==> config.mk <==
export PLATFORM = ihp-sg13g2
export DESIGN_NAME = uartin_flat
export DESIGN_NICKNAME = d
export VERILOG_FILES = /design/src/rtl/uartin_if.sv /design/src/rtl/uartin.sv /design/src/flat_wrapper.sv
export SDC_FILE = /design/constraint.sdc
export NUM_CORES = 1
export LEC_CHECK = 0
export ABC_AREA = 1
export BUFFER_PORTS_ARGS = -buffer_cell sg13g2_buf_4
export CAP_MARGIN = 40
export CORE_MARGIN = 25
export CORE_UTILIZATION = 50
export DETAILED_ROUTE_END_ITERATION = 8
export GPL_ROUTABILITY_DRIVEN = 1
export PLACE_DENSITY_LB_ADDON = 0.3
export SYNTH_ARGS = -nofsm -noshare
export SYNTH_HDL_FRONTEND = slang
export SYNTH_SLANG_ARGS = --single-unit
==> constraint.sdc <==
create_clock -name clk -period 2 [get_ports clk]
set_input_delay 0.4 -clock clk [delete_from_list [all_inputs] [get_ports clk]]
set_output_delay 0.4 -clock clk [all_outputs]
set_load 0.03 [all_outputs]
==> src/rtl/uartin_if.sv <==
// Bundle between the serial receiver and its surroundings: the serial pin,
// the FIFO full flag, and the FIFO write side (byte, strobe, error pulses).
// master: the receiver (reads rx/n_full, drives data/n_wr/frame_err/overrun).
// slave:  the pin/FIFO side (drives rx/n_full, reads the receiver outputs).
interface uartin_if;
  logic       rx;
  logic       n_full;
  logic [7:0] data;
  logic       n_wr;
  logic       frame_err;
  logic       overrun;

  modport master (
    input  rx,
    input  n_full,
    output data,
    output n_wr,
    output frame_err,
    output overrun
  );

  modport slave (
    output rx,
    output n_full,
    input  data,
    input  n_wr,
    input  frame_err,
    input  overrun
  );
endinterface

==> src/rtl/uartin.sv <==
// 8N1 serial receiver feeding a FIFO write port via an active-low strobe.
// Latency: write/flag pulse appears after the mid-stop-bit sample, about 2 + CDIV/2 + 9*CDIV cycles after the start edge.
// Backpressure: n_full is looked at only at the stop sample; a full FIFO drops the byte and pulses overrun.
// Ports: clk, rst (async, active-high), bus (uartin_if.master):
//   bus.rx in, bus.n_full in, bus.data[7:0] out, bus.n_wr out, bus.frame_err out, bus.overrun out.
module uartin #(
  parameter int CDIV = 434
) (
  input  logic      clk,
  input  logic      rst,
  uartin_if.master  bus
);

  localparam int            CW      = $clog2(CDIV + 1);
  localparam logic [CW-1:0] CNT_ONE = CW'(1);
  localparam logic [CW-1:0] CNT_H   = CW'(CDIV / 2);
  localparam logic [CW-1:0] CNT_BIT = CW'(CDIV);

  typedef enum logic [2:0] {
    S_IDLE,
    S_START,
    S_DATA,
    S_STOP,
    S_BREAK
  } state_t;

  state_t        state_q, state_d;
  logic [CW-1:0] cnt_q, cnt_d;
  logic [2:0]    idx_q, idx_d;
  logic [7:0]    shift_q, shift_d;
  logic [7:0]    data_q, data_d;
  logic          n_wr_q, n_wr_d;
  logic          frame_err_q, frame_err_d;
  logic          overrun_q, overrun_d;
  logic          rx_meta_q, rx_s_q;

  // Two-flop synchronizer; resets to the idle (HIGH) line level so that
  // reset release never looks like a start edge by itself.
  always_ff @(posedge clk or posedge rst) begin
    if (rst) begin
      rx_meta_q <= 1'b1;
      rx_s_q    <= 1'b1;
    end else begin
      rx_meta_q <= bus.rx;
      rx_s_q    <= rx_meta_q;
    end
  end

  always_ff @(posedge clk or posedge rst) begin
    if (rst) begin
      state_q     <= S_IDLE;
      cnt_q       <= '0;
      idx_q       <= '0;
      shift_q     <= '0;
      data_q      <= 8'h00;
      n_wr_q      <= 1'b1;
      frame_err_q <= 1'b0;
      overrun_q   <= 1'b0;
    end else begin
      state_q     <= state_d;
      cnt_q       <= cnt_d;
      idx_q       <= idx_d;
      shift_q     <= shift_d;
      data_q      <= data_d;
      n_wr_q      <= n_wr_d;
      frame_err_q <= frame_err_d;
      overrun_q   <= overrun_d;
    end
  end

  // cnt reads N on the N-th edge spent in a state: it is loaded with 1 on
  // entry and on every sample edge, and counts up otherwise. In IDLE and
  // BREAK it is unused and simply held.
  always_comb begin
    state_d     = state_q;
    cnt_d       = cnt_q;
    idx_d       = idx_q;
    shift_d     = shift_q;
    data_d      = data_q;
    n_wr_d      = 1'b1;
    frame_err_d = 1'b0;
    overrun_d   = 1'b0;

    unique case (state_q)
      S_IDLE: begin
        if (!rx_s_q) begin
          state_d = S_START;
          cnt_d   = CNT_ONE;
        end
      end

      // Mid-start-bit check; a line back HIGH here was only a glitch.
      S_START: begin
        if (cnt_q == CNT_H) begin
          cnt_d = CNT_ONE;
          if (!rx_s_q) begin
            state_d = S_DATA;
            idx_d   = '0;
          end else begin
            state_d = S_IDLE;
          end
        end else begin
          cnt_d = cnt_q + CNT_ONE;
        end
      end

      S_DATA: begin
        if (cnt_q == CNT_BIT) begin
          cnt_d          = CNT_ONE;
          shift_d[idx_q] = rx_s_q;
          idx_d          = idx_q + 3'd1;
          if (idx_q == 3'd7) begin
            state_d = S_STOP;
          end
        end else begin
          cnt_d = cnt_q + CNT_ONE;
        end
      end

      // Returning to IDLE at mid-stop-bit leaves half a bit to catch a
      // start edge that immediately follows.
      S_STOP: begin
        if (cnt_q == CNT_BIT) begin
          cnt_d = CNT_ONE;
          if (rx_s_q) begin
            state_d = S_IDLE;
            if (bus.n_full) begin
              data_d = shift_q;
              n_wr_d = 1'b0;
            end else begin
              overrun_d = 1'b1;
            end
          end else begin
            frame_err_d = 1'b1;
            state_d     = S_BREAK;
          end
        end else begin
          cnt_d = cnt_q + CNT_ONE;
        end
      end

      // A line held LOW after a bad stop bit must go HIGH before the next
      // start bit is accepted, otherwise a break decodes as 0x00 frames.
      S_BREAK: begin
        if (rx_s_q) begin
          state_d = S_IDLE;
          cnt_d   = CNT_ONE;
        end
      end

      default: begin
        state_d = S_IDLE;
        cnt_d   = CNT_ONE;
      end
    endcase
  end

  assign bus.data      = data_q;
  assign bus.n_wr      = n_wr_q;
  assign bus.frame_err = frame_err_q;
  assign bus.overrun   = overrun_q;

endmodule

==> src/flat_wrapper.sv <==
// flat-port wrapper written by rule: the top's interface ports become plain ports
module uartin_flat 
#(
  parameter int CDIV = 434
)
  (clk, rst, bus_rx, bus_n_full, bus_data, bus_n_wr, bus_frame_err, bus_overrun);
  uartin_if bus_i ();
  input  logic clk;
  input  logic rst;
  input wire logic [$bits(bus_i.rx)-1:0] bus_rx;
  input wire logic [$bits(bus_i.n_full)-1:0] bus_n_full;
  output wire logic [$bits(bus_i.data)-1:0] bus_data;
  output wire logic [$bits(bus_i.n_wr)-1:0] bus_n_wr;
  output wire logic [$bits(bus_i.frame_err)-1:0] bus_frame_err;
  output wire logic [$bits(bus_i.overrun)-1:0] bus_overrun;
  assign bus_i.rx = bus_rx;
  assign bus_i.n_full = bus_n_full;
  assign bus_data = bus_i.data;
  assign bus_n_wr = bus_i.n_wr;
  assign bus_frame_err = bus_i.frame_err;
  assign bus_overrun = bus_i.overrun;
  uartin #(.CDIV(CDIV)) u_core (.clk(clk), .rst(rst), .bus(bus_i));
endmodule
Word level (Yosys, flattened, before mapping)
Cells that the tools add are included.
{ "word_totals": {"ram_bits": 0, "rom_bits": 0, "latchBits": 0, "reg_bits": 36, "elab_cells": 68, "input_bits": 4, "out_inout_bits": 11, "n_memories": 0} }
{ "op_classes": {"shift": 0, "eq_ne": 14, "n_reduce_logical": 9, "bitwise": 0, "addsub": 2, "n_div": 0, "n_lt_le_gt_ge": 2, "muxes": 31, "n_mul": 0} }
{ "op_table": {"columns": ["cell", "count"], "rows": [
  ["9-bit 2-to-1 mux", 4],
  ["9-bit case mux with 4 select lines", 1],
  ["3-bit 2-to-1 mux", 10],
  ["3-bit case mux with 5 select lines", 1],
  ["1-bit 2-to-1 mux", 11],
  ["2-bit by 1-bit inequality test with 1-bit output (second input constant)", 5],
  ["9-bit by 1-bit adder with 9-bit output (second input constant)", 1],
  ["9-bit by 8-bit == test with 1-bit output (second input constant)", 1],
  ["9-bit == test (second input constant)", 1],
  ["8-bit bitwise mux", 1],
  ["4-bit AND reduction", 2],
  ["3-bit by 2-bit == test with 1-bit output (second input constant)", 2],
  ["3-bit == test (second input constant)", 2],
  ["3-bit case mux with 2 select lines", 1],
  ["6-bit AND reduction", 1],
  ["3-bit by 4-bit less-than comparator with 1-bit output (second input constant)", 1],
  ["2-bit inequality test (second input constant)", 2],
  ["2-bit AND reduction", 2],
  ["3-bit by 1-bit adder with 3-bit output (second input constant)", 1],
  ["1-bit demux with 3-bit select", 1],
  ["3-bit by 1-bit == test with 1-bit output (second input constant)", 1],
  ["3-bit by 1-bit >= comparator with 1-bit output (second input constant)", 1],
  ["3-bit logical NOT", 1],
  ["2-bit 2-to-1 mux", 1],
  ["other kinds (3)", 3]
]} }

Logic depth before layout (Yosys ltp)
Gate-level depths: netlist of the first run.
{ "logic_depth": {"depth_word": 5, "ltp_mapped": 10, "ltp_nobuf": 8} }

Worst setup path before layout of the first run
OpenSTA, ideal clock, no wires.
{ "synth_timing": {"path_kind": "reg-to-reg", "from": "register u_core.cnt_q[7]", "to": "register u_core.shift_q[0]", "path_buffers": 1, "arrival_ps": 857, "setup_time_ps": 119, "period_less_slack_ps": 976, "setup_slack_ps": 1024, "stages_incl_launch_ff": 9, "path_cell_list": "dfrbpq_1 > nand2_2 > nor2_2 > nand3_1 > nor2_2 > buf_8 > nand3_1 > nand2_1 > nand2_1"} }
{ "synth_between": {"elab_chain_cells": 2} }
{ "synth_rtl": {"columns": ["element", "line", "rtl"], "rows": [
  ["from (decl)", "uartin.sv:28", "logic [CW-1:0] cnt_q, cnt_d;"],
  ["from (signal assigned)", "uartin.sv:61", "cnt_q <= cnt_d;"],
  ["9-bit == test", "uartin.sv:108", "if (cnt_q == CNT_BIT) begin"],
  ["2-bit AND reduction (no line)", null, null],
  ["to (signal assigned)", "uartin.sv:63", "shift_q <= shift_d;"],
  ["to (decl)", "uartin.sv:30", "logic [7:0] shift_q, shift_d;"]
]} }
No other way between the ends.
A chain may end at the register's enable or synchronous reset.

Worst setup path in the final report of the first run
{ "layout_timing": {"from": "register u_core.cnt_q[7]", "to": "register u_core.data_q[2], in the netlist u_core.bus.data[2]"} }
{ "layout_between": {"elab_chain_cells": 2} }
{ "layout_rtl": {"columns": ["element", "line", "rtl"], "rows": [
  ["9-bit == test", "uartin.sv:123", "if (cnt_q == CNT_BIT) begin"],
  ["4-bit AND reduction (no line)", null, null],
  ["to (signal assigned)", "uartin.sv:64", "data_q <= data_d;"],
  ["to (decl)", "uartin.sv:31", "logic [7:0] data_q, data_d;"]
]} }
No other way between the ends.

==> results of run 1 <==
power groups by stage:
stage | sequential, W | clock [W] | combinational, W
after floorplan | 0.00109 | 0 | 0.000238
after global routing | 0.00110 | 0.000382 | 0.000357
after CTS | 0.00109 | 0.000349 | 0.000310
final | 0.00109 | 0.000336 | 0.000310
after global placement | 0.00110 | 0 | 0.000303
after detailed placement | 0.00110 | 0 | 0.000310
cell usage after synthesis (2+ instances only):
library cell / number
a22oi_1: 2
nor2b_1: 6
nand2_2: 3
nand2_1: 52
inv_1: 28
buf_8: 2
nor2_1: 20
nand3b_1: 3
nand4_1: 13
dfrbpq_1: 36
nor2_2: 3
nand3_1: 18
buf_4: 2
nor3_1: 8
o21ai_1: 15
nand2b_1: 3
inv_2: 3
cell type report:
cell class / count / share of cell area
Sequential cell: 36 / 0.479
Multi-Input combinational cell: 151 / 0.355
Timing Repair Buffer: 25 / 0.0778
Inverter: 31 / 0.0473
Clock buffer: 9 / 0.0355
Clock inverter: 4 / 0.00591
cells by family (layout without fill, tap and decap cells):
group,after synthesis,after routing,share of synthesized area
flip-flops,36,36,0.530
AO/OA/AOI/OAI,18,18,0.0501
AND/OR/NAND/NOR,131,131,0.334
buffers and inverters,36,69,0.0779
XOR/XNOR,2,2,0.00872
metrics by stage:
| step | area (µm²) | worst slack (ps) | power [W] |
|---|---|---|---|
| 2_1_floorplan | 3330 | 767 | 0.00133 |
| 3_3_place_gp | 3530 | 770 | 0.00140 |
| 3_5_place_dp | 3530 | 692 | 0.00141 |
| 4_1_cts | 3680 | 670 | 0.00175 |
| 5_1_grt | 3680 | 528 | 0.00183 |
| 6_report | 3680 | 671 | 0.00174 |
path summary, 6_finish.rpt:
check | slack (ps) | endpoint | depth (start not counted)
min in group asynchronous | 520 | u_core.shift_q[4] | 2
max reg2reg | 670 | u_core.bus.data[2] | 8
max | 670 | u_core.bus.data[2] | 8
min reg2reg | 200 | u_core.rx_s_q | 0
min | 200 | u_core.rx_s_q | 0
max in group asynchronous | 1100 | u_core.idx_q[2] | 4
flip-flops by register name (all words and copies together), names as in the netlist:
signal / cells
u_core.bus.frame_err: 1
u_core.shift_q: 8
u_core.idx_q: 3
u_core.rx_meta_q: 1
u_core.cnt_q: 9
u_core.bus.data: 8
u_core.rx_s_q: 1
u_core.bus.n_wr: 1
u_core.bus.overrun: 1
u_core.state_q: 3
critical path, stage by stage (launching register included):
cell	delay, ps
dfrbpq_1	260
nand2_2	80
nor2_2	60
nand3_1	170
inv_1	70
nand3_1	170
buf_1	150
buf_1	140
o21ai_1	100
routing by layer:
| layer | track usage | vias to the layer above | share of wire |
|---|---|---|---|
| Metal1 | - | 814 | - |
| Metal2 | 0.110 | 627 | 0.51 |
| Metal3 | 0.0651 | 23 | 0.47 |
| Metal4 | 0 | 0 | 0.021 |
| Metal5 | 0 | - | 0 |
layout by cell type (no fill, tap or decap):
master and n:
nand2b_1 3, buf_2 2, nand3b_1 3, nor3_2 1, xnor2_1 1, nor2b_1 6, a22oi_1 2, nand3_1 18
buf_4 23, buf_1 9, nand2_1 52, and2_1 1, nor2_2 3, nor3_1 8, o21ai_1 15, a21oi_1 1
nand2_2 3, dfrbpq_1 36, inv_2 3, nand4_1 13, xor2_1 1, inv_1 32, nor2_1 20
==> out/summary.txt, run 1 <==
IO Port Bufs: 14
Main synth FF type: dfrbpq_1
Psw: 0.000404 W
Clock Sinks: 36
Placed Cells: 243
endpoints failing setup: 0
combinational share of power: 0.179
Max IR drop VDD: 5150 µV
Required @ worst endpoint: 2090 ps
count of pins over their slew limit: 0
grt ovf: 0
routed len/inst: 19.3 µm
post-synthesis cell area: 3330 µm²
Net Count, Synth: 227
ant diodes: 0
drt first pass iters: 4
clock share of power: 0.194
post-route clock period utilization: 0.665
vias in the first global route: 1449
detailed router's first-iteration violation count: 118
first-pass GRT wire length: 8.24 mm
Worst-Margin Slew: 225 ps
Mean Syn Cell Area: 14.9 µm²
Metal2 wire length: 2.52 mm
# rows: 21
CTS tree: done
Synth cell types: 23
GRT Overall Usage: 0.0424
Hold Crit Class: reg2reg
largest net degree at the start of global routing: 9
Nets: 258
Root Buffer: buf_4
RSZ-0062 raised after global routing: false
post-synth top area share: 0.530
Detail Route Metal4 WL: 104 µm
CTS max path bufs: 2
CP max FO: 8
post-layout util: 0.572
Skew-Pair Late Insertion Delay: 220 ps
Top Ports: 15
Routed Antenna Nets: 0
Taps Inserted: 0
Initial Util: 0.517
CP Class: reg2reg
Die X: 132 µm
min-delay src: u_core.rx_meta_q
post-synthesis to final-layout area growth: 10.6%
total internal power: 0.00133 W
via count: 1464
FF-to-FF Start: u_core.cnt_q[7]
H-tree depth: 3
max frequency: 0.752 GHz
number of setup buffers added after CTS: 0
Hold Worst Slack: 198 ps
Seq cells post-synth: 36
post-synthesis sequential area ratio: 0.530
Synth area leaders: dfrbpq_1 (53%), nand2_1 (11%), nand3_1 (4.9%), inv_1 (4.6%), nor2_1 (4.4%)
status: completed
final WL: 4.94 mm
CTS Hold Bufs: 0
post-CTS sizing: 0
Flop pwr share: 0.628
GPL Wtd Cong: 0.499
Final Critical Period: 1330 ps
Final Non-Filler Cells: 256
Static Leak: 184 nW
CTS buffer count: 9
Clock transition at path regs: 40 ps
max-fanout violation count: 0
startpoint type of the worst setup path: flip-flop
initial antenna violation count: 0
synthesized instance count: 223
crit path DAT: 1420 ps
switch share: 0.233
Vias per Instance: 5.72
# DRC: 0
DIE AREA: 17300 µm²
share of cells above drive strength 1: 0.137
CORE AREA: 6440 µm²
post-route clock skew: 7.00 ps
FILL cells: 377
Multi-input gate area: 1310 µm²
Setup crit end kind: flip-flop
Reg area: 1760 µm²
Setup TNS: 0 ps
Yosys warning count: 1
# Max-Cap Violations: 0
post-synth top area cell: dfrbpq_1
Final Hold Fails: 0
Power Density: 471 nW/µm²
wire length on Metal3: 2.32 mm
Slew headroom: 0.910
crit path launch: u_core.cnt_q[7]
die height: 132 µm
post-detail-place hpwl: 3.80 mm
No activity file was read; power rests on OpenSTA's default activity.
==> inputs of run 2 (changes only) <==
clock period = 1.3 ns   (was 2 ns; I/O delays follow)
==> out/summary.txt, run 2 (synthesized netlist as in run 1, its figures left out) <==
Hold Path Stages: 2
peak per-stage delay on the critical path: 260 ps
Setup TNS: 0 ps
Slew headroom: 0.911
post-CTS sizing: 0
Flop pwr share: 0.630
max frequency: 0.875 GHz
routed len/inst: 18.7 µm
share of cells above drive strength 1: 0.126
number of setup buffers added after CTS: 0
CORE AREA: 6440 µm²
post-synthesis to final-layout area growth: 11.6%
kind of cell adding the most delay to the critical path: simple AND/OR/NAND/NOR gates
worst r2r path cells: 8
WP buf/inv: 1
detailed router's first-iteration violation count: 92
Max IR drop VDD: 11200 µV
FILL cells: 363
Nets: 263
largest net degree at the start of global routing: 9
Static Leak: 184 nW
total internal power: 0.00205 W
post-route clock period utilization: 0.879
combinational share of power: 0.178
RSZ-0062 raised after global routing: false
ant diodes: 0
DIE AREA: 17300 µm²
clock share of power: 0.192
Clock Sinks: 36
commonest non-fill, non-tap cell in the layout: nand2_1
endpoints failing setup: 0
Placed Cells: 248
setup slack, reg-to-reg: 160 ps
IO Port Bufs: 14
switch share: 0.229
drt first pass iters: 4
Initial Util: 0.517
FF-to-FF Start: u_core.cnt_q[7]
first-pass GRT wire length: 8.11 mm
Hold Path Sink: u_core.rx_meta_q
Power Density: 716 nW/µm²
Clock transition at path regs: 40 ps
startpoint type of the worst setup path: flip-flop
crit path launch: u_core.cnt_q[7]
GRT Overall Usage: 0.0413
slowest stage cell, crit path: dfrbpq_1
Routed Antenna Nets: 0
via count: 1469
die height: 132 µm
# rows: 21
max reg flops: 9
Skew-Pair Late Insertion Delay: 220 ps
H-tree depth: 3
initial antenna violation count: 0
vias in the first global route: 1495
min-delay src: bus_rx
# DRC: 0
most frequent cells in the layout: nand2_1 (52), dfrbpq_1 (36), inv_1 (32)
Top reg by flops: u_core.cnt_q
Top Ports: 15
# Max-Cap Violations: 0
post-detail-place hpwl: 3.79 mm
Vias per Instance: 5.63
grt ovf: 0
Hold Crit Class: in2reg
CTS max path bufs: 2
Setup crit end kind: flip-flop
CTS tree: done
status: completed
CP cell instances: nand2_2, nor2_2, nand3_1, nor2_2, buf_1, nand3_1, nand2_1, nand2_1
reg2reg end: u_core.shift_q[2]
CTS buffer count: 9
Final Non-Filler Cells: 261
GPL Wtd Cong: 0.496
Final Hold Fails: 0
Psw: 0.000610 W
CTS Hold Bufs: 0
final WL: 4.87 mm
max-fanout violation count: 0
count of pins over their slew limit: 0
post-route clock skew: 5.94 ps
Worst-Margin Slew: 223 ps
Final Critical Period: 1140 ps
CP max FO: 8
Die X: 132 µm
crit path DAT: 1250 ps
CP Class: reg2reg
Taps Inserted: 0
Required @ worst endpoint: 1410 ps
Root Buffer: buf_4
==> run 2: changes by cell type in the layout (fill, tap and decap cells not counted) <==
cell | previous run | this run
buf_1 | 9 | 16
buf_2 | 2 | 0
==> run 2: routing by layer <==
layer	part of all wire	wire length, µm	vias up	track usage
Metal3	0.46	2240	12	0.0665
Metal1	-	-	827	-
Metal2	0.53	2590	630	0.103
Metal5	0	0	-	0
Metal4	0.0082	40	0	0
==> run 2: per-stage QoR <==
step                hold slack, ps   util  setup slack [ps]  area, µm²  power [W]
floorplan                      184      -               207       3330    0.00205
global placement               185  0.553               195       3560    0.00216
detailed placement             186  0.553               165       3560    0.00217
CTS                            143  0.577               157       3720    0.00268
global route                   128  0.577             0.224       3720    0.00280
finish                         151  0.577               157       3720    0.00266
==> run 2: layout make-up <==
| class | count | area (µm²) | area share |
|---|---|---|---|
| Sequential cell | 36 | 1760 | 0.475 |
| Multi-Input combinational cell | 151 | 1310 | 0.352 |
| Timing Repair Buffer | 30 | 319 | 0.0859 |
| Inverter | 31 | 174 | 0.0469 |
| Clock buffer | 9 | 131 | 0.0352 |
| Clock inverter | 4 | 21.8 | 0.00586 |
==> run 2: worst max-delay path by stage <==
stage,cells past startpoint,end
floorplan,1,u_core.bus.data[0]
global placement,7,u_core.idx_q[2]
detailed placement,7,u_core.state_q[2]
CTS,7,u_core.state_q[2]
global route,6,u_core.cnt_q[5]
finish,8,u_core.shift_q[2]
==> run 2: power by group through the flow <==
stage | Sequential, W | Combinational [W] | Clock (W)
floorplan | 0.00168 | 0.000367 | 0
global placement | 0.00169 | 0.000464 | 0
detailed placement | 0.00170 | 0.000472 | 0
CTS | 0.00168 | 0.000476 | 0.000526
global route | 0.00169 | 0.000544 | 0.000573
finish | 0.00168 | 0.000472 | 0.000512
==> inputs of run 3 (changes only) <==
ABC_AREA = not set   (was 1)
==> out/summary.txt, run 3 <==
IO Port Bufs: 14
Crit path top cell by count: buf_2
startpoint type of the worst setup path: flip-flop
Synth cell types: 32
Clock transition at path regs: 40 ps
Slew headroom: 0.905
grt ovf: 0
crit path DAT: 1330 ps
# DRC: 0
status: completed
# Max-Cap Violations: 0
GPL Wtd Cong: 0.482
post-synthesis sequential area ratio: 0.561
post-route clock period utilization: 0.953
routed len/inst: 22.5 µm
Max IR drop VDD: 4780 µV
Post-Place Worst Slack: -1.12 ps
endpoints failing setup: 0
post-route clock skew: 6.63 ps
Required @ worst endpoint: 1390 ps
Root Buffer: buf_4
CTS tree: done
wire length on Metal3: 2.29 mm
FF-to-FF Start: u_core.cnt_q[5]
commonest cells in the netlist: dfrbpq_1 (36), nand2_1 (21), o21ai_1 (20), inv_1 (13), mux2_1 (10)
post-synth top area share: 0.561
detailed router's first-iteration violation count: 59
most frequent cells in the layout: dfrbpq_1 (33), buf_4 (24), nand2_1 (21)
Simple-Gate Fraction of Synth Area: 0.221
Nets: 223
Worst-Margin Slew: 237 ps
Clock Sinks: 36
Final Critical Period: 1240 ps
Hold Path Stages: 2
share of cells above drive strength 1: 0.163
initial antenna violation count: 0
Static Leak: 162 nW
CORE AREA: 5950 µm²
GRT Overall Usage: 0.0445
commonest non-fill, non-tap cell in the layout: dfrbpq_1
synthesized instance count: 177
Mean Syn Cell Area: 17.8 µm²
worst r2r path cells: 7
CTS max path bufs: 2
CP max FO: 6
Skew-Pair Late Insertion Delay: 220 ps
CTS Hold Bufs: 0
largest net degree at the start of global routing: 9
count leader, synth: dfrbpq_1
peak per-stage delay on the critical path: 200 ps
H-tree depth: 3
ant diodes: 0
DIE AREA: 16700 µm²
Placed Cells: 204
Power Density: 658 nW/µm²
Synth area leaders: dfrbpq_1 (56%), mux2_1 (5.8%), o21ai_1 (5.8%), nand2_1 (4.8%), a21o_1 (2.4%)
Initial Util: 0.528
Final Non-Filler Cells: 221
Main synth FF type: dfrbpq_1
max-fanout violation count: 0
Top reg by flops: u_core.cnt_q
kind of cell adding the most delay to the critical path: simple AND/OR/NAND/NOR gates
Setup crit end kind: flip-flop
mux contribution to synthesized area: 0.0577
Setup TNS: 0 ps
Seq cells post-synth: 36
RSZ-0062 raised after global routing: true
Final Hold Fails: 0
setup slack, reg-to-reg: 60 ps
slowest stage cell, crit path: dfrbpq_2
CP cell instances: and2_2, nand4_1, buf_2, nor4_2, buf_2, nand3_1, o21ai_1
Routed Antenna Nets: 0
via count: 1388
vias in the first global route: 1378
first-pass GRT wire length: 8.12 mm
post-detail-place hpwl: 3.80 mm
Taps Inserted: 0
max frequency: 0.807 GHz
CP Class: reg2reg
Compound-Gate Fraction of Synth Area: 0.0999
Top Ports: 15
post-route setup slack: 61.3 ps
min-delay src: bus_rx
die height: 129 µm
post-synthesis to final-layout area growth: 15.5%
final WL: 4.97 mm
Net Count, Synth: 181
xor/xnor share of the synthesized area: 0.0185
post-synth top area cell: dfrbpq_1
Detail Route Metal4 WL: 119 µm
CTS buffer count: 9
Vias per Instance: 6.28
Die X: 129 µm
reg2reg end: u_core.shift_q[4]
# rows: 20
Yosys warning count: 1
main combinational cell family by area after synthesis: simple AND/OR/NAND/NOR gates
WP buf/inv: 2
count of pins over their slew limit: 0
post-synthesis cell area: 3140 µm²
Hold Crit Class: in2reg
Metal2 wire length: 2.55 mm
drt first pass iters: 4
Hold Path Sink: u_core.rx_meta_q
max reg flops: 9
==> run 3: how the worst max path moves through the flow <==
stage | start | end | slack, ps | cells after the start
final | u_core.cnt_q[5] | u_core.shift_q[4] | 60 | 7
after global routing | u_core.cnt_q[1] | u_core.shift_q[4] | -20 | 7
after CTS | u_core.cnt_q[1] | u_core.shift_q[6] | 40 | 6
after detailed placement | u_core.cnt_q[1] | u_core.shift_q[2] | -1 | 6
after global placement | u_core.cnt_q[1] | u_core.shift_q[2] | 40 | 6
after floorplan | u_core.cnt_q[4] | u_core.shift_q[1] | 80 | 6
==> run 3: final cells by class <==
cell class | instances | area [µm²]
clock buffer | 9 | 131
multi-input combinational | 121 | 1250
sequential | 36 | 1770
fill | 319 | 2320
inverter | 14 | 78.0
timing repair buffer | 37 | 381
clock inverter | 4 | 21.8
==> run 3: metrics by stage <==
stage          hold WS (ps)  instance area (µm²)  power, W  utilization
6_report                155                 3630   0.00239        0.610
5_1_grt                 135                 3630   0.00248        0.610
4_1_cts                 148                 3580   0.00239        0.602
3_5_place_dp            188                 3430   0.00188        0.577
3_3_place_gp            185                 3430   0.00187        0.577
2_1_floorplan           184                 3140   0.00182            -
==> run 3: worst reg2reg max path, delay by kind of cell, from the launching register on <==
kind,cells,stage delay (ps)
DFF,1,200
AOI/OAI and AO/OA,1,110
buffers and inverters,2,260
and+or+nand+nor,4,540
==> run 3: logic make-up after synthesis <==
group	Yosys count
simple gates	75
buf+inv	20
compound gates	32
flops	36
xor+xnor	4
mux	10
==> run 3: report_power, final <==
group | internal, W | switching, W
registers | 0.00158 | 0.0000439
clock network | 0.000262 | 0.000250
logic | 0.000114 | 0.000141
total | 0.00195 | 0.000435
==> run 3: repair_timing <==
item	in CTS	in global routing
endpoints found under the setup margin	1	18
cloned	0	0
setup buffers	0	4
pin swaps	1	3
resized for setup	0	7
==> run 3: per-layer routing <==
layer / share of wire / global-route usage / vias to the layer above
Metal1: - / - / 722
Metal2: 0.51 / 0.110 / 636
Metal3: 0.46 / 0.0722 / 27
Metal4: 0.024 / 0 / 3
Metal5: 0.0022 / 0 / -
